### config.mk
export PLATFORM = ihp-sg13g2
export DESIGN_NAME = crossover_controller
export DESIGN_NICKNAME = d
export VERILOG_FILES = /design/src/rtl/crossover_controller.sv
export SDC_FILE = /design/constraint.sdc
export NUM_CORES = 1
export LEC_CHECK = 0
export ABC_AREA = 1
export BUFFER_PORTS_ARGS = -buffer_cell sg13g2_buf_4
export CAP_MARGIN = 20
export CORE_MARGIN = 18
export CORE_UTILIZATION = 40
export CTS_CLUSTER_SIZE = 6
export DETAILED_ROUTE_END_ITERATION = 10
export HOLD_SLACK_MARGIN = 0.15
export PLACE_DENSITY = 0.65
export SLEW_MARGIN = 25
export SYNTH_ARGS = -nofsm -noshare
export SYNTH_HDL_FRONTEND = slang
export SYNTH_SLANG_ARGS = --single-unit
### constraint.sdc
create_clock -name clk -period 1 [get_ports clk]
set_input_delay 0 -clock clk [delete_from_list [all_inputs] [get_ports clk]]
set_output_delay 0 -clock clk [all_outputs]
set_load 0.02 [all_outputs]
### src/rtl/crossover_controller.sv
// crossover_controller: gene-wise uniform crossover sequencer.
// Builds one child genome from two latched parent genomes, one gene per clock.
// For each gene it decides select = (prob > random) ^ bias, where random comes
// from an internal 16-bit Fibonacci LFSR. A start/busy/done handshake frames
// each run.
// Optional build macro: XOVER_SINGLE_POINT_EN adds a single_point input. In that
// mode the first gene that selects parent B, and every gene after it, takes
// parent B.

// Per-gene update lane: rewrites its gene only while it is the active index.
module xover_gene_lane #(
  parameter int GENE_W = 4
) (
  input  logic              en,
  input  logic              sel,
  input  logic [GENE_W-1:0] gene_a,
  input  logic [GENE_W-1:0] gene_b,
  input  logic [GENE_W-1:0] gene_cur,
  output logic [GENE_W-1:0] gene_nxt
);
  // Hold the old value unless this lane is selected this cycle.
  always_comb begin
    gene_nxt = gene_cur;
    if (en) gene_nxt = sel ? gene_b : gene_a;
  end
endmodule

module crossover_controller #(
  parameter int          NUM_GENES = 8,
  parameter int          GENE_W    = 4,
  parameter int          PROB_W    = 4,
  parameter logic [15:0] LFSR_INIT = 16'hACE1,
  localparam int         IDX_W     = (NUM_GENES > 2) ? $clog2(NUM_GENES) : 1,
  localparam int         CW        = NUM_GENES * GENE_W
) (
  input  logic              clk,
  input  logic              rst,
  input  logic              start,
  input  logic [CW-1:0]     parent_a,
  input  logic [CW-1:0]     parent_b,
  input  logic [PROB_W-1:0] prob,
  input  logic              bias,
  input  logic              seed_load,
  input  logic [15:0]       seed,
`ifdef XOVER_SINGLE_POINT_EN
  input  logic              single_point,
`endif
  output logic              busy,
  output logic              done,
  output logic [IDX_W-1:0]  gene_idx,
  output logic [CW-1:0]     child
);

  typedef enum logic [1:0] {
    IDLE = 2'd0,
    RUN  = 2'd1,
    DONE = 2'd2
  } state_t;

  localparam logic [IDX_W-1:0] LAST_IDX = IDX_W'(NUM_GENES - 1);

  state_t                              state_q, state_d;
  logic                                busy_q, busy_d;
  logic                                done_q, done_d;
  logic [IDX_W-1:0]                    gene_idx_q, gene_idx_d;
  logic [NUM_GENES-1:0][GENE_W-1:0]    child_q, child_d, child_nxt;
  logic [NUM_GENES-1:0][GENE_W-1:0]    a_l_q, a_l_d;
  logic [NUM_GENES-1:0][GENE_W-1:0]    b_l_q, b_l_d;
  logic [PROB_W-1:0]                   prob_l_q, prob_l_d;
  logic                                bias_l_q, bias_l_d;
  logic [15:0]                         lfsr_q, lfsr_d;
  logic                                sp_l_q, sp_l_d;
  logic                                sticky_q, sticky_d;

  logic              run;
  logic [PROB_W-1:0] rnd;
  logic              sel_raw;
  logic              sel;
  logic              lfsr_fb;
  logic              sp_in;

`ifdef XOVER_SINGLE_POINT_EN
  assign sp_in = single_point;
`else
  assign sp_in = 1'b0;
`endif

  assign run     = (state_q == RUN);
  // The compare uses the LFSR value from before this cycle's step.
  assign rnd     = lfsr_q[PROB_W-1:0];
  assign sel_raw = (prob_l_q > rnd) ^ bias_l_q;
  // After the single-point crossing, later genes stay on parent B.
  assign sel     = sel_raw | (sp_l_q & sticky_q);
  assign lfsr_fb = lfsr_q[15] ^ lfsr_q[13] ^ lfsr_q[12] ^ lfsr_q[10];

  // One lane per gene. Only the lane matching gene_idx updates, and only in RUN.
  for (genvar g = 0; g < NUM_GENES; g++) begin : g_lane
    xover_gene_lane #(.GENE_W(GENE_W)) u_lane (
      .en       (run && (gene_idx_q == IDX_W'(g))),
      .sel      (sel),
      .gene_a   (a_l_q[g]),
      .gene_b   (b_l_q[g]),
      .gene_cur (child_q[g]),
      .gene_nxt (child_nxt[g])
    );
  end

  // Next-state and next-output logic for the IDLE/RUN/DONE sequencer.
  always_comb begin
    state_d    = state_q;
    busy_d     = busy_q;
    done_d     = 1'b0;
    gene_idx_d = gene_idx_q;
    child_d    = child_nxt;
    a_l_d      = a_l_q;
    b_l_d      = b_l_q;
    prob_l_d   = prob_l_q;
    bias_l_d   = bias_l_q;
    lfsr_d     = lfsr_q;
    sp_l_d     = sp_l_q;
    sticky_d   = sticky_q;
    unique case (state_q)
      IDLE: begin
        busy_d = 1'b0;
        if (start) begin
          // Start has priority over seed_load. A seed that arrives with start is dropped.
          a_l_d      = parent_a;
          b_l_d      = parent_b;
          prob_l_d   = prob;
          bias_l_d   = bias;
          sp_l_d     = sp_in;
          sticky_d   = 1'b0;
          gene_idx_d = '0;
          busy_d     = 1'b1;
          state_d    = RUN;
        end else if (seed_load) begin
          // An all-zero seed would lock the LFSR, so it is replaced by the init value.
          lfsr_d = (seed == 16'h0000) ? LFSR_INIT : seed;
        end
      end
      RUN: begin
        lfsr_d = {lfsr_q[14:0], lfsr_fb};
        if (sp_l_q && sel) sticky_d = 1'b1;
        if (gene_idx_q == LAST_IDX) begin
          busy_d  = 1'b0;
          done_d  = 1'b1;
          state_d = DONE;
        end else begin
          gene_idx_d = gene_idx_q + IDX_W'(1);
        end
      end
      DONE: begin
        busy_d  = 1'b0;
        state_d = IDLE;
      end
      default: begin
        busy_d  = 1'b0;
        state_d = IDLE;
      end
    endcase
  end

  // State and registered outputs. An async reset aborts any run, with no done pulse.
  always_ff @(posedge clk or negedge rst) begin
    if (!rst) begin
      state_q    <= IDLE;
      busy_q     <= 1'b0;
      done_q     <= 1'b0;
      gene_idx_q <= '0;
      child_q    <= '0;
      a_l_q      <= '0;
      b_l_q      <= '0;
      prob_l_q   <= '0;
      bias_l_q   <= 1'b0;
      lfsr_q     <= LFSR_INIT;
      sp_l_q     <= 1'b0;
      sticky_q   <= 1'b0;
    end else begin
      state_q    <= state_d;
      busy_q     <= busy_d;
      done_q     <= done_d;
      gene_idx_q <= gene_idx_d;
      child_q    <= child_d;
      a_l_q      <= a_l_d;
      b_l_q      <= b_l_d;
      prob_l_q   <= prob_l_d;
      bias_l_q   <= bias_l_d;
      lfsr_q     <= lfsr_d;
      sp_l_q     <= sp_l_d;
      sticky_q   <= sticky_d;
    end
  end

  assign busy     = busy_q;
  assign done     = done_q;
  assign gene_idx = gene_idx_q;
  assign child    = child_q;

endmodule

### ihp-sg13g2_excerpts/config.mk
# Some lines of ihp-sg13g2/config.mk
# The design's config.mk overrides what is set with ?=.
export DONT_USE_CELLS += \
sg13g2_lgcp_1 \
sg13g2_sighold \
sg13g2_slgcp_1 \
sg13g2_dfrbp_2
export MIN_ROUTING_LAYER    ?= Metal2
export MAX_ROUTING_LAYER    ?= Metal5
### ihp-sg13g2_excerpts/tech.lef
# Some lines of ihp-sg13g2/lef/sg13g2_tech.lef
LAYER Metal2
  TYPE ROUTING ;
  DIRECTION VERTICAL ;
  PITCH 0.48 ;
  WIDTH 0.20 ;
END Metal2
LAYER Metal3
  TYPE ROUTING ;
  DIRECTION HORIZONTAL ;
  PITCH 0.42 ;
  WIDTH 0.20 ;
END Metal3
LAYER Metal4
  TYPE ROUTING ;
  DIRECTION VERTICAL ;
  PITCH 0.48 ;
  WIDTH 0.20 ;
END Metal4
LAYER Metal5
  TYPE ROUTING ;
  DIRECTION HORIZONTAL ;
  PITCH 0.42 ;
  WIDTH 0.20 ;
END Metal5
# Some lines of ihp-sg13g2/lef/sg13g2_stdcell.lef
SITE CoreSite
  CLASS CORE ;
  SIZE 0.48 BY 3.78 ;
END CoreSite
### ihp-sg13g2_excerpts/setRC.tcl
# Some lines of ihp-sg13g2/setRC.tcl
# Resistance in kohm and capacitance in pF, per um of wire. Final timing uses extracted values instead.
set_layer_rc -layer Metal2 -resistance 2.53519E-03 -capacitance 1.69121E-04
set_layer_rc -layer Metal3 -resistance 1.54329E-03 -capacitance 1.82832E-04
set_layer_rc -layer Metal4 -resistance 6.31424E-04 -capacitance 1.66454E-04
set_layer_rc -layer Metal5 -resistance 6.84051E-04 -capacitance 8.57431E-05
set_wire_rc -signal -resistance 2.07259E-03 -capacitance 1.73072E-04
set_wire_rc -clock -resistance 2.48603E-03 -capacitance 1.44812E-04
### ihp-sg13g2_excerpts/cells.lib
/* Excerpt of the cell library that the flow read, with its values unchanged. It holds, for a
   selection of cell families, the type with the most instances after synthesis of the first run.
   Some cells of the worst setup path after synthesis of the first run are included. Delay tables
   are given for some arcs of that path. Other cells, attributes and tables are omitted. */
/* ihp-sg13g2/lib/sg13g2_stdcell_typ_1p20V_25C.lib */
library (sg13g2_stdcell_typ_1p20V_25C) {
  delay_model : table_lookup;
  capacitive_load_unit (1,pf);
  leakage_power_unit : "1pW";
  time_unit : "1ns";
  voltage_unit : "1V";
  nom_temperature : 25;
  nom_voltage : 1.2;
  operating_conditions (sg13g2_stdcell_typ_1p20V_25C) {
    process : 1;
    temperature : 25;
    voltage : 1.2;
  }
  lu_table_template (TIMING_DELAY_7x7ds1) {
    variable_1 : input_net_transition;
    variable_2 : total_output_net_capacitance;
  }
  cell (sg13g2_buf_16) {
    area : 45.36;
    pin (X) {
      direction : "output";
      function : "A";
      timing () {
        related_pin : "A";
        timing_sense : positive_unate;
        timing_type : combinational;
        cell_rise (TIMING_DELAY_7x7ds1) {
          index_1 ("0.0186, 0.0966, 0.174, 0.3294, 0.6408, 1.263, 2.5074");
          index_2 ("0.001, 0.3744, 0.624, 1.0368, 1.728, 2.88, 4.8");
          values ( \
            "0.0559696, 0.129942, 0.174003, 0.246122, 0.366899, 0.567565, 0.901839", \
            "0.09361, 0.168776, 0.212744, 0.284899, 0.405533, 0.606663, 0.940961", \
            "0.118026, 0.195208, 0.238981, 0.311206, 0.431669, 0.632459, 0.966917", \
            "0.153532, 0.234971, 0.278392, 0.350112, 0.470125, 0.670778, 1.00496", \
            "0.20233, 0.294003, 0.336776, 0.408536, 0.527923, 0.72739, 1.06152", \
            "0.267844, 0.375442, 0.419163, 0.490642, 0.60992, 0.808407, 1.14129", \
            "0.357741, 0.487835, 0.534002, 0.609052, 0.728364, 0.926306, 1.25873" \
          );
        }
      }
    }
    pin (A) {
      direction : "input";
      capacitance : 0.0170499;
    }
  }
  cell (sg13g2_dfrbpq_1) {
    area : 48.9888;
    cell_leakage_power : 510.516;
    pin (Q) {
      direction : "output";
      function : "IQ";
    }
    pin (CLK) {
      direction : "input";
      capacitance : 0.00276968;
    }
    pin (D) {
      direction : "input";
      capacitance : 0.00141962;
    }
    pin (RESET_B) {
      direction : "input";
      capacitance : 0.00508666;
    }
    ff (IQ,IQN) {
      clear : "RESET_B'";
      clocked_on : "CLK";
      next_state : "D";
    }
  }
  cell (sg13g2_inv_1) {
    area : 5.4432;
    cell_leakage_power : 63.0032;
    pin (Y) {
      direction : "output";
      function : "!(A)";
    }
    pin (A) {
      direction : "input";
      capacitance : 0.00286745;
    }
  }
  cell (sg13g2_mux2_1) {
    area : 18.144;
    cell_leakage_power : 246.339;
    pin (X) {
      direction : "output";
      function : "(!S*A0)+(S*A1)";
    }
    pin (A0) {
      direction : "input";
      capacitance : 0.00278055;
    }
    pin (A1) {
      direction : "input";
      capacitance : 0.00288461;
    }
    pin (S) {
      direction : "input";
      capacitance : 0.00505031;
    }
  }
  cell (sg13g2_nand2_1) {
    area : 7.2576;
    cell_leakage_power : 81.2456;
    pin (Y) {
      direction : "output";
      function : "!(A*B)";
      timing () {
        related_pin : "A";
        timing_sense : negative_unate;
        timing_type : combinational;
        cell_fall (TIMING_DELAY_7x7ds1) {
          index_1 ("0.0186, 0.0966, 0.174, 0.3294, 0.6408, 1.263, 2.5074");
          index_2 ("0.001, 0.0234, 0.039, 0.0648, 0.108, 0.18, 0.3");
          values ( \
            "0.0301493, 0.124142, 0.187883, 0.29313, 0.469409, 0.762919, 1.25192", \
            "0.0529312, 0.165599, 0.230177, 0.335584, 0.511926, 0.805905, 1.2946", \
            "0.0657727, 0.201198, 0.27019, 0.377409, 0.55381, 0.84744, 1.33675", \
            "0.083334, 0.257155, 0.338092, 0.455491, 0.636576, 0.930417, 1.41947", \
            "0.108238, 0.339725, 0.442995, 0.58445, 0.789091, 1.09727, 1.58804", \
            "0.142924, 0.458353, 0.594399, 0.778627, 1.03151, 1.38982, 1.91688", \
            "0.191579, 0.617376, 0.80621, 1.05328, 1.38733, 1.84044, 2.47157" \
          );
        }
      }
    }
    pin (A) {
      direction : "input";
      capacitance : 0.00288593;
    }
    pin (B) {
      direction : "input";
      capacitance : 0.00297812;
    }
  }
  cell (sg13g2_o21ai_1) {
    area : 9.072;
    cell_leakage_power : 126.64;
    pin (Y) {
      direction : "output";
      function : "!((A1+A2)*B1)";
    }
    pin (A1) {
      direction : "input";
      capacitance : 0.00337155;
    }
    pin (A2) {
      direction : "input";
      capacitance : 0.0033406;
    }
    pin (B1) {
      direction : "input";
      capacitance : 0.00320963;
    }
  }
}
== Cells and area after synthesis of the first run, for the excerpt's cell types ==
Instances and area
  nand2_1: number 126, area 914.5 µm²
  dfrbpq_1: number 124, area 6074.6 µm²
  inv_1: number 59, area 321.1 µm²
  o21ai_1: number 58, area 526.2 µm²
  mux2_1: number 30, area 544.3 µm²
  buf_16: number 2, area 90.7 µm²
  types not in the excerpt (20): number 213, area 2187.8 µm²
  all cells: number 612, area 10659.3 µm²

== Slew, load and delay along the worst setup path after synthesis of the first run ==
OpenSTA, ideal clock, no wires.
Start of the path
  path type: register to register
  launch clock arrival: 0.0000 ns
Arcs
  dfrbpq_1: timing arc CLK -> Q, edges rise -> rise, input slew 0.0000 ns, fanout 4, load 0.0171 pF, cell delay 0.1941 ns, output arrival 0.1941 ns
  nand2_2: timing arc B -> Y, edges rise -> fall, input slew 0.0789 ns, fanout 1, load 0.0055 pF, cell delay 0.0627 ns, output arrival 0.2568 ns
  nand2_2: timing arc B -> Y, edges fall -> rise, input slew 0.0350 ns, fanout 1, load 0.0060 pF, cell delay 0.0372 ns, output arrival 0.2940 ns
  nand2_2: timing arc B -> Y, edges rise -> fall, input slew 0.0286 ns, fanout 1, load 0.0055 pF, cell delay 0.0465 ns, output arrival 0.3405 ns
  nand2_2: timing arc A -> Y, edges fall -> rise, input slew 0.0336 ns, fanout 3, load 0.0115 pF, cell delay 0.0403 ns, output arrival 0.3808 ns
  nand3_1: timing arc A -> Y, edges rise -> fall, input slew 0.0442 ns, fanout 1, load 0.0084 pF, cell delay 0.0987 ns, output arrival 0.4795 ns
  buf_8: timing arc A -> X, edges fall -> fall, input slew 0.0963 ns, fanout 10, load 0.0313 pF, cell delay 0.1109 ns, output arrival 0.5904 ns
  nand2_2: timing arc B -> Y, edges fall -> rise, input slew 0.0297 ns, fanout 1, load 0.0087 pF, cell delay 0.0396 ns, output arrival 0.6300 ns
  buf_8: timing arc A -> X, edges rise -> rise, input slew 0.0330 ns, fanout 9, load 0.0425 pF, cell delay 0.0791 ns, output arrival 0.7091 ns
  buf_16: timing arc A -> X, edges rise -> rise, input slew 0.0350 ns, fanout 10, load 0.0571 pF, cell delay 0.0750 ns, output arrival 0.7842 ns
  nand2b_2: timing arc B -> Y, edges rise -> fall, input slew 0.0288 ns, fanout 1, load 0.0028 pF, cell delay 0.0344 ns, output arrival 0.8186 ns
  nand3_1: timing arc A -> Y, edges fall -> rise, input slew 0.0256 ns, fanout 1, load 0.0029 pF, cell delay 0.0334 ns, output arrival 0.8520 ns
  nand2_1: timing arc A -> Y, edges rise -> fall, input slew 0.0386 ns, fanout 1, load 0.0014 pF, cell delay 0.0379 ns, output arrival 0.8899 ns
End of the path
  arrival time: 0.8899 ns
  required time: 0.8804 ns
  setup slack: -0.0095 ns

==> reports/results.ini, run 1 <==
[run_status]
run_status = finished, violations left
failed_checks = fanout limit, setup timing

[floorplanning]
chipHeight_um = 199
design.die.area_um2 = 39700
initial_core_util = 0.413
row_count = 42
floorplan.tapcells = 0
io_pins = 126
dieWidth_um = 199
core_um2 = 25800

[grt]
residual_overflow_from_global_routing = 0
maximum_number_of_pins_on_one_net_before_global_route_repair = 17
grt_first_pass_wirelength_um = 37400
grt_antenna_before_repair = 0
grt_pass1_vias = 5628
grt_usage = 0.0822

[synthesis]
yosysWarnings = 1
synthesis.area_per_instance_um2 = 17.4
most_used_flip_flop_cell_after_synthesis = sg13g2_dfrbpq_1
synth_cell_types = 26
synthesis.instances = 612
cell_area_after_technology_mapping_um2 = 10700
synth.yosys.seq_area_share = 0.570
mappedNetlistNets = 701
yosys_register_bits = 124

[clock_tree]
cts.reportedPaths.clkPinSlew_ns = 0.02
htreeDepth = 5
number_of_sinks_on_the_clock_net = 124
clock_tree_from_tritoncts = done
clk_latency_ns = 0.37
clock_tree.root_cell = sg13g2_buf_8
clock_tree.buffer_depth = 3
cts_inserted_buffers = 49

[route]
drt_wl_total_um = 23800
detail-route-antenna-nets = 0
vias = 5118
drc_errors = 0
wl_metal4_um = 312
avgRoutedWirePerCell_um = 24.9
routedLengthmetal2_um = 13100
wl_metal3_um = 10400
dr.first_iter.drc_count = 189
routed_via_density = 5.34
first_pass_iters = 4

[cells_and_area]
fillCellCount = 1222
layout.cells.most_common_list = 134 x sg13g2_buf_4, 124 x sg13g2_nand2_1, 115 x sg13g2_dfrbpq_1
antennaDiodeCount = 0
layout.nets = 1043
fin_area_um2 = 16500
area_growth_syn_to_layout_pct = 54.3
layout-drive-gt1-share = 0.317
final_common_cell = sg13g2_buf_4

[sta]
fin_skew_ns = 0.00508
finalHoldViolations = 0
drv_fanout = 1
setup_repair_after_global_routing_missed_its_margin = true
finalSetupViolations = 32
slew_viol_final = 0
worst_slew_pin_slew_ns = 0.233
timing.fmax_mhz = 909
final_min_period_over_clock_period = 1.10
timing.final.ws_setup_ns = -0.100
slew_headroom = 0.907
layout_min_cycle_time_ns = 1.10

[critical_path]
required_ns = 1.25
type_of_the_worst_setup_path = reg -> reg
worst_ep_arrival_time_ns = 1.35
endpoint_kind = flip-flop
worst-path-max-fanout = 6
crit_path_start_kind = flip-flop

[power_and_ir_drop]
total_power_mw = 26.6
vdd.ir_drop.worst_mv = 16.5
power.density_nw_per_um2 = 1620
power.static_leakage_nw = 762

[job]
max-cap-violations = 0

[placed_design]
buffer_ports.inserted = 125
gp_congestion = 0.537
placed_cell_area_um2 = 13100
placed_wire_length_estimate_after_detailed_placement_um = 17600

[worst_hold_path]
worst_hold_path_type = in -> reg

per-stage QoR:
step,TNS [ns],utilization,setup WS (ns),hold slack [ns],instances
6_report,-1.97,0.637,-0.100,0.186,958
3_3_place_gp,-1.46,0.507,-0.0700,0.165,801
2_1_floorplan,0,-,0.00299,0.0970,612
5_1_grt,-4.44,0.637,-0.173,0.166,958
4_1_cts,-1.65,0.626,-0.0866,0.164,947
3_5_place_dp,-2.92,0.507,-0.126,0.169,802
worst max-delay path, stage by stage (launching register included):
cell             delay (ns)
sg13g2_dfrbpq_2        0.18
sg13g2_inv_4           0.03
sg13g2_nor2_2          0.03
sg13g2_nor2_2          0.06
sg13g2_nand2_2         0.05
sg13g2_nand2_2         0.05
sg13g2_nand2_2         0.06
sg13g2_nand2_2         0.06
sg13g2_nand2_2         0.12
sg13g2_buf_8           0.12
sg13g2_buf_16          0.07
sg13g2_nand2b_2        0.03
sg13g2_nand3_1         0.08
sg13g2_nand2_1         0.05
area by class of cell:
type                    count  area [um2]  area share
flip-flops and latches    124        6090       0.370
repair buffers            325        4680       0.284
multi-input cells         380        3690       0.224
clock buffers              51        1520      0.0923
inverters                  74         459      0.0279
clock inverters             4        21.8     0.00132
timing repair:
| item | in CTS | in global routing |
|---|---|---|
| hold buffers | 88 | 0 |
| pin swaps | 2 | 14 |
| setup buffers | 3 | 12 |
| endpoints found under the hold margin | 134 | 0 |
| gates resized for setup | 13 | 36 |
| setup endpoints to repair | 53 | 75 |
report_power, final:
group          internal, mW  total [mW]  switching [mW]
Combinational          4.79        9.07            4.29
Clock                  4.76        6.65            1.88
Sequential             10.1        10.9           0.784
state kept, by name (all words and copies together), names as in the netlist, 2 cells and up:
register	count
b_l_q	32
a_l_q	32
gene_idx	3
state_q	2
lfsr_q	16
child	32
prob_l_q	4
cells by family after synthesis:
family / count (synthesis) / synth area share
AO/OA/AOI/OAI: 77 / 0.0670
XOR/XNOR: 2 / 0.00272
buffers and inverters: 108 / 0.0856
flip-flops: 124 / 0.570
multiplexers: 30 / 0.0511
AND/OR/NAND/NOR: 271 / 0.224
worst paths after layout:
kind | start | endpoint | slack, ns | cells after the start
setup / recovery | prob_l_q[2] | child[22] | -0.1 | 13
hold / removal | parent_b[13] | b_l_q[13] | 0.19 | 4
setup reg to reg | prob_l_q[2] | child[22] | -0.1 | 13
hold reg to reg | lfsr_q[4] | lfsr_q[4] | 0.28 | 2
max in group asynchronous | rst | b_l_q[21] | 0.19 | 6
min in group asynchronous | rst | a_l_q[26] | 0.26 | 2
cell usage after synthesis (8+ instances only):
cell type,instances,area [um2]
sg13g2_a21oi_1,10,90.7
sg13g2_nand2b_1,21,191
sg13g2_inv_1,59,321
sg13g2_nand2_2,11,120
sg13g2_inv_2,11,79.8
sg13g2_nand2_1,126,914
sg13g2_o21ai_1,58,526
sg13g2_mux2_1,30,544
sg13g2_nand3_1,73,662
sg13g2_dfrbpq_1,124,6070
sg13g2_a22oi_1,9,97.6
sg13g2_buf_2,22,200
sg13g2_nor2_2,8,87.1
sg13g2_nand2b_2,12,174
per-layer routing:
layer | GRT usage | vias up | part of all wire
Metal5 | 0 | - | 0
Metal4 | 0.000112 | 0 | 0.013
Metal3 | 0.133 | 70 | 0.44
Metal2 | 0.203 | 2265 | 0.55
Metal1 | - | 2783 | -
(Power assumes the default switching activity.)
==> run 2, diff against run 1 <==
--- a/config.mk
+++ b/config.mk
@@ -8,12 +8,12 @@
 export ABC_AREA = 1
 export BUFFER_PORTS_ARGS = -buffer_cell sg13g2_buf_4
 export CAP_MARGIN = 20
-export CORE_MARGIN = 18
+export CORE_MARGIN = 25
 export CORE_UTILIZATION = 40
 export CTS_CLUSTER_SIZE = 6
 export DETAILED_ROUTE_END_ITERATION = 10
 export HOLD_SLACK_MARGIN = 0.15
-export PLACE_DENSITY = 0.65
+export PLACE_DENSITY = 0.63
 export SLEW_MARGIN = 25
 export SYNTH_ARGS = -nofsm -noshare
 export SYNTH_HDL_FRONTEND = slang
==> constraint.sdc (replaced) <==
create_clock -name clk -period 1.3 [get_ports clk]
set_input_delay 0 -clock clk [delete_from_list [all_inputs] [get_ports clk]]
set_output_delay 0 -clock clk [all_outputs]
set_load 0.02 [all_outputs]
==> run 2 against run 1 <==
Against the previous run: the run ends with fanout limit unresolved; critical path type unchanged; sequential share of layout area grew 1.5 points; cell count shrank 2.9%; via count shrank 0.57%; clock power shrank 23%.
==> reports/results.ini, run 2 (same netlist as run 1, synthesis figures left out) <==
[run_status]
run_status = finished, violations left
failed_checks = fanout limit

[grt]
grt_usage = 0.0722  ; -0.00995
grt_antenna_before_repair = 0  ; unchanged
grt_pass1_vias = 5506  ; -2.2%
maximum_number_of_pins_on_one_net_before_global_route_repair = 17  ; unchanged
residual_overflow_from_global_routing = 0  ; unchanged
grt_first_pass_wirelength_um = 37800  ; +1.1%

[floorplanning]
design.die.area_um2 = 45500  ; +15%
floorplan.tapcells = 0  ; unchanged
chipHeight_um = 213  ; +7.0%
row_count = 42  ; unchanged
core_um2 = 25800  ; unchanged
io_pins = 126  ; unchanged
dieWidth_um = 213  ; +7.0%
initial_core_util = 0.413  ; unchanged

[worst_hold_path]
hold-path-cell-count = 4  ; unchanged
worst_hold_path.endpoint = a_l_q[4]
worst_hold_path_type = in -> reg
hold_path.startpoint = parent_a[4]

[sta]
drv_fanout = 1  ; unchanged
layout_min_cycle_time_ns = 1.22  ; +0.119 ns
timing.fmax_mhz = 821  ; -9.7%
finalSetupViolations = 0  ; -100%
timing.final.ws_setup_ns = 0.0812  ; +0.181 ns
finalHoldViolations = 0  ; unchanged
timing.setup.tns_ns = 0  ; +1.97 ns
slew_viol_final = 0  ; unchanged
setup_repair_after_global_routing_missed_its_margin = false
worst_slew_pin_slew_ns = 0.263  ; +0.0302 ns
slew_headroom = 0.895  ; -0.0120
final_min_period_over_clock_period = 0.938  ; -0.162
final.hold.worst_slack_ns = 0.186  ; +0.000400 ns
fin_skew_ns = 0.00797  ; +0.00288 ns

[clock_tree]
clock_tree.root_cell = sg13g2_buf_8
htreeDepth = 5  ; unchanged
number_of_sinks_on_the_clock_net = 124  ; unchanged
clock_tree.buffer_depth = 3  ; unchanged
cts.reportedPaths.clkPinSlew_ns = 0.02  ; about the same
cts_inserted_buffers = 49  ; unchanged
clk_latency_ns = 0.36  ; about the same
clock_tree_from_tritoncts = done

[route]
vias = 5089  ; -0.57%
routed_via_density = 5.47  ; +2.4%
first_pass_iters = 4  ; unchanged
detail-route-antenna-nets = 0  ; unchanged
dr.first_iter.drc_count = 275  ; +46%
drt_wl_total_um = 24300  ; +2.2%
avgRoutedWirePerCell_um = 26.2  ; +5.3%
drc_errors = 0  ; unchanged

[critical_path]
crit_path_start_kind = flip-flop
type_of_the_worst_setup_path = reg -> reg
worst_ep_arrival_time_ns = 1.46  ; +0.11 ns
r2r.worst_path.cells = 5  ; -8
endpoint_kind = flip-flop
setup.worst_path.start = state_q[0]
worst-path-max-fanout = 8  ; +2
worst_flop_to_flop_path_startpoint = state_q[0]
crit-reg2reg-capture = b_l_q[6]
timing.reg2reg.setup_slack_ns = 0.08  ; +0.18 ns
required_ns = 1.54  ; +0.29 ns

[cells_and_area]
fillCellCount = 1299  ; +6.3%
finalCoreUtilization = 0.610  ; -0.0270
layout-drive-gt1-share = 0.257  ; -0.0603
layout.nets = 1017  ; -2.5%
area_growth_syn_to_layout_pct = 47.8
layout.cells.most_common_list = 128 x sg13g2_buf_4, 126 x sg13g2_nand2_1, 124 x sg13g2_dfrbpq_1
fin_area_um2 = 15800  ; -4.2%
antennaDiodeCount = 0  ; unchanged
layoutNonFillerInstCount = 930  ; -2.9%
final_common_cell = sg13g2_buf_4

[power_and_ir_drop]
power.density_nw_per_um2 = 1230  ; -24%
vdd.ir_drop.worst_mv = 15.8  ; -4.4%
total_power_mw = 19.4  ; -27%
power.static_leakage_nw = 784  ; +2.9%

[placed_design]
placed_cell_area_um2 = 12600  ; -4.1%
placed_wire_length_estimate_after_detailed_placement_um = 18000  ; +2.1%
pre_cts_slack_ns = 0.0899  ; +0.215 ns
buffer_ports.inserted = 125  ; unchanged
number_of_cells_after_detailed_placement = 774  ; -3.5%
gp_congestion = 0.540  ; +0.58%

[job]
max-cap-violations = 0  ; unchanged

run 2: per-layer routing:
metal / track usage / wire length [um] / share of wire
Metal2: 0.178 / 12900 / 0.53
Metal5: 0 / 9 / 0.00037
Metal4: 0.00145 / 459 / 0.019
Metal3: 0.116 / 11000 / 0.45
run 2: layout make-up:
| type | instances | area [um2] | share of cell area |
|---|---|---|---|
| repair buffers | 299 | 4030 | 0.256 |
| multi-input cells | 380 | 3670 | 0.233 |
| inverters | 74 | 452 | 0.0287 |
| clock inverters | 4 | 21.8 | 0.00138 |
| clock buffers | 49 | 1500 | 0.0955 |
| flip-flops and latches | 124 | 6070 | 0.386 |
run 2: repair_timing:
| item | in CTS | in global routing |
|---|---|---|
| endpoints found under the hold margin | 115 | 0 |
| setup buffers | 0 | 4 |
| hold buffers | 99 | 0 |
| setup endpoints to repair | 0 | 15 |
| resized for setup | 0 | 3 |
run 2: worst max path at each step:
stage / cells after the start / to / slack, ns
4_1_cts: 5 / prob_l_q[0] / 0.04
3_3_place_gp: 8 / child[11] / 0.08
5_1_grt: 11 / child[20] / 0.006
2_1_floorplan: 12 / child[0] / 0.29
3_5_place_dp: 8 / child[11] / 0.09
6_report: 5 / b_l_q[6] / 0.08
run 2: worst max-delay path, cell delays in order (launching register included):
cell,delay [ns]
sg13g2_dfrbpq_1,0.18
sg13g2_inv_2,0.04
sg13g2_and3_1,0.18
sg13g2_buf_4,0.15
sg13g2_mux2_1,0.17
sg13g2_dlygate4sd3_1,0.38
run 2: report_power, final:
group	switching, mW	total, mW	internal [mW]
sequential	0.611	8.37	7.76
clock	1.44	5.09	3.65
combinational	3.13	5.91	2.78
==> run 3, diff against run 2 <==
--- a/config.mk
+++ b/config.mk
@@ -9,11 +9,12 @@
 export BUFFER_PORTS_ARGS = -buffer_cell sg13g2_buf_4
 export CAP_MARGIN = 20
 export CORE_MARGIN = 25
-export CORE_UTILIZATION = 40
+export CORE_UTILIZATION = 61
+export CTS_BUF_LIST = sg13g2_buf_4 sg13g2_buf_8
 export CTS_CLUSTER_SIZE = 6
 export DETAILED_ROUTE_END_ITERATION = 10
 export HOLD_SLACK_MARGIN = 0.15
-export PLACE_DENSITY = 0.63
+export PLACE_DENSITY = 0.9
 export SLEW_MARGIN = 25
 export SYNTH_ARGS = -nofsm -noshare
 export SYNTH_HDL_FRONTEND = slang
==> run 3 against run 2 <==
Against the previous run: the run ends with fanout limit, setup timing unresolved; clock-buffer cell count stayed put; register-to-register slack lost 0.18 ns; wire length rose by 79%; global-route usage increased by 7.7 points; sequential power is 4.1% higher; clock skew grew 0.0081 ns; via count rose by 45%.
==> reports/results.ini, run 3 (same netlist as run 1, synthesis figures left out) <==
[grt]
grt_pass1_vias = 6567  ; +19%
grt_first_pass_wirelength_um = 54700  ; +45%
grt_antenna_before_repair = 0  ; unchanged
grt_usage = 0.150  ; +0.0774
maximum_number_of_pins_on_one_net_before_global_route_repair = 17  ; unchanged
residual_overflow_from_global_routing = 0  ; unchanged

[floorplanning]
chipHeight_um = 182  ; -15%
floorplan.tapcells = 0  ; unchanged
core_um2 = 16900  ; -35%
initial_core_util = 0.631  ; +0.218
io_pins = 126  ; unchanged
row_count = 34  ; -19%
dieWidth_um = 182  ; -15%
design.die.area_um2 = 33200  ; -27%

[route]
routed_via_density = 7.33  ; +34%
dr.first_iter.drc_count = 1011  ; +270%
detail-route-antenna-nets = 0  ; unchanged
drc_errors = 0  ; unchanged
first_pass_iters = 5  ; +1
drt_wl_total_um = 43700  ; +79%
avgRoutedWirePerCell_um = 43.5  ; +66%
vias = 7360  ; +45%

[power_and_ir_drop]
comb_power_share = 0.390  ; +0.085
p_sw_frac = 0.352  ; +0.0851
clkPwrFrac = 0.166  ; -0.097
total_power_mw = 19.6  ; +1.2%
power.switching_mw = 6.91  ; +33%
power.share.sequential = 0.444  ; +0.012
power.static_leakage_nw = 264  ; -66%
vdd.ir_drop.worst_mv = 21.2  ; +34%
power.density_nw_per_um2 = 1200  ; -2.1%
power_report.internal_total_mw = 12.7  ; -11%

[clock_tree]
htreeDepth = 5  ; unchanged
number_of_sinks_on_the_clock_net = 124  ; unchanged
clk_latency_ns = 0.44  ; +0.08 ns
clock_tree.buffer_depth = 3  ; unchanged
clock_tree_from_tritoncts = done
cts.reportedPaths.clkPinSlew_ns = 0.04  ; +0.02 ns
clock_tree.root_cell = sg13g2_buf_4
cts_inserted_buffers = 49  ; unchanged

[critical_path]
type_of_the_worst_setup_path = reg -> reg
required_ns = 1.59  ; +0.05 ns
endpoint_kind = flip-flop
critical-path-max-stage-delay_ns = 0.21  ; -0.17 ns
r2r.worst_path.cells = 11  ; +6
timing.critical_path.cells = inv_4 -> nand2_2 -> nand2_2 -> nand2_2 -> nand2_2 -> nand3_1 -> buf_4 -> buf_2 -> nand3_1 -> nand3_1 -> nand2_1
crit_top_cell = sg13g2_nand2_2
timing.reg2reg.setup_slack_ns = -0.1  ; -0.18 ns
setup.worst_path.start = prob_l_q[1]
worst_flop_to_flop_path_startpoint = prob_l_q[1]
crit_path_start_kind = flip-flop
worst_path_max_delay_cell = sg13g2_dfrbpq_1
worst_ep_arrival_time_ns = 1.69  ; +0.23 ns
critical_path.endpoint = child[12]
crit-reg2reg-capture = child[12]
worst-path-max-fanout = 8  ; unchanged

[cells_and_area]
fillCellCount = 219  ; -83%
layout.cells.most_common_list = 163 x sg13g2_buf_4, 154 x sg13g2_dlygate4sd3_1, 125 x sg13g2_nand2_1
final_common_cell = sg13g2_buf_4
antennaDiodeCount = 0  ; unchanged
layout.nets = 1091  ; +7.3%
area_growth_syn_to_layout_pct = 52.9
layout-drive-gt1-share = 0.263  ; +0.00596
layoutNonFillerInstCount = 1004  ; +8.0%
multi_input_area_um2 = 3680  ; about the same
ff_latch_area_um2 = 6090  ; +0.18%
fin_area_um2 = 16300  ; +3.4%

[sta]
layout_min_cycle_time_ns = 1.40  ; +0.177 ns
worst_slew_pin_slew_ns = 0.300  ; +0.0370 ns
timing.fmax_mhz = 717  ; -13%
fin_skew_ns = 0.0161  ; +0.00813 ns
final_min_period_over_clock_period = 1.07  ; +0.136
finalSetupViolations = 18  ; +18
drv_fanout = 1  ; unchanged
setup_repair_after_global_routing_missed_its_margin = true
final.hold.worst_slack_ns = 0.177  ; -0.00980 ns
slew_headroom = 0.880  ; -0.0147
timing.final.ws_setup_ns = -0.0954  ; -0.177 ns
finalHoldViolations = 0  ; unchanged
slew_viol_final = 0  ; unchanged

[placed_design]
gp_congestion = 0.566  ; +4.8%
placed_wire_length_estimate_after_detailed_placement_um = 18000  ; about the same
buffer_ports.inserted = 125  ; unchanged
placed_cell_area_um2 = 12600  ; +0.30%
number_of_cells_after_detailed_placement = 776  ; +0.26%

[run_status]
failed_checks = fanout limit, setup timing
run_status = finished, violations left

[job]
max-cap-violations = 0  ; unchanged

[worst_hold_path]
worst_hold_path_type = in -> reg

==> run 3: how the worst min path moves through the flow <==
stage | end | startpoint | depth (start not counted) | slack (ns)
4_1_cts | b_l_q[23] | parent_b[23] | 3 | 0.15
3_3_place_gp | b_l_q[24] | parent_b[24] | 3 | 0.17
3_5_place_dp | b_l_q[15] | parent_b[15] | 3 | 0.17
5_1_grt | b_l_q[23] | parent_b[23] | 3 | 0.15
6_report | b_l_q[23] | parent_b[23] | 3 | 0.18
2_1_floorplan | a_l_q[0] | rst | 0 | 0.1
==> run 3: power by group through the flow <==
stage	logic [mW]	clock network, mW	registers (mW)
2_1_floorplan	3.89	0	8.46
4_1_cts	6.10	2.96	8.41
3_3_place_gp	5.29	0	8.37
6_report	7.64	3.25	8.71
3_5_place_dp	5.55	0	8.45
5_1_grt	7.99	3.35	8.78
==> run 3: stage by stage <==
stage	setup slack, ns	util	TNS [ns]
global route	-0.118	0.964	-1.77
finish	-0.0954	0.964	-0.382
global placement	0.162	0.746	0
floorplan	0.291	-	0
detailed placement	0.0805	0.746	0
CTS	0.00541	0.946	0
==> run 3: repair_timing <==
item / 4_1_cts / 5_1_grt
resized for setup: 0 / 31
setup buffers: 0 / 22
hold endpoints to repair: 134 / 2
hold buffers: 153 / 2
endpoints found under the setup margin: 0 / 69
==> run 3: cell type report <==
cell class / count / share of cell area
flip-flops and latches: 124 / 0.373
repair buffers: 373 / 0.319
multi-input cells: 380 / 0.226
clock buffers: 49 / 0.0526
inverters: 74 / 0.0283
clock inverters: 4 / 0.00134
==> run 3: worst max-delay path, delay by kind of cell, from the launching register on <==
family	cells	cell delay, ns
buf+inv	3	0.34
flops	1	0.21
simple gates	8	0.71
==> run 3: layer usage <==
| metal | up-vias | part of all wire | wire, um | global-route usage |
|---|---|---|---|---|
| Metal5 | - | 0.0035 | 151 | 0 |
| Metal2 | 3534 | 0.44 | 19200 | 0.405 |
| Metal4 | 32 | 0.21 | 9270 | 0.0427 |
| Metal3 | 929 | 0.34 | 15100 | 0.182 |
| Metal1 | 2865 | - | - | - |
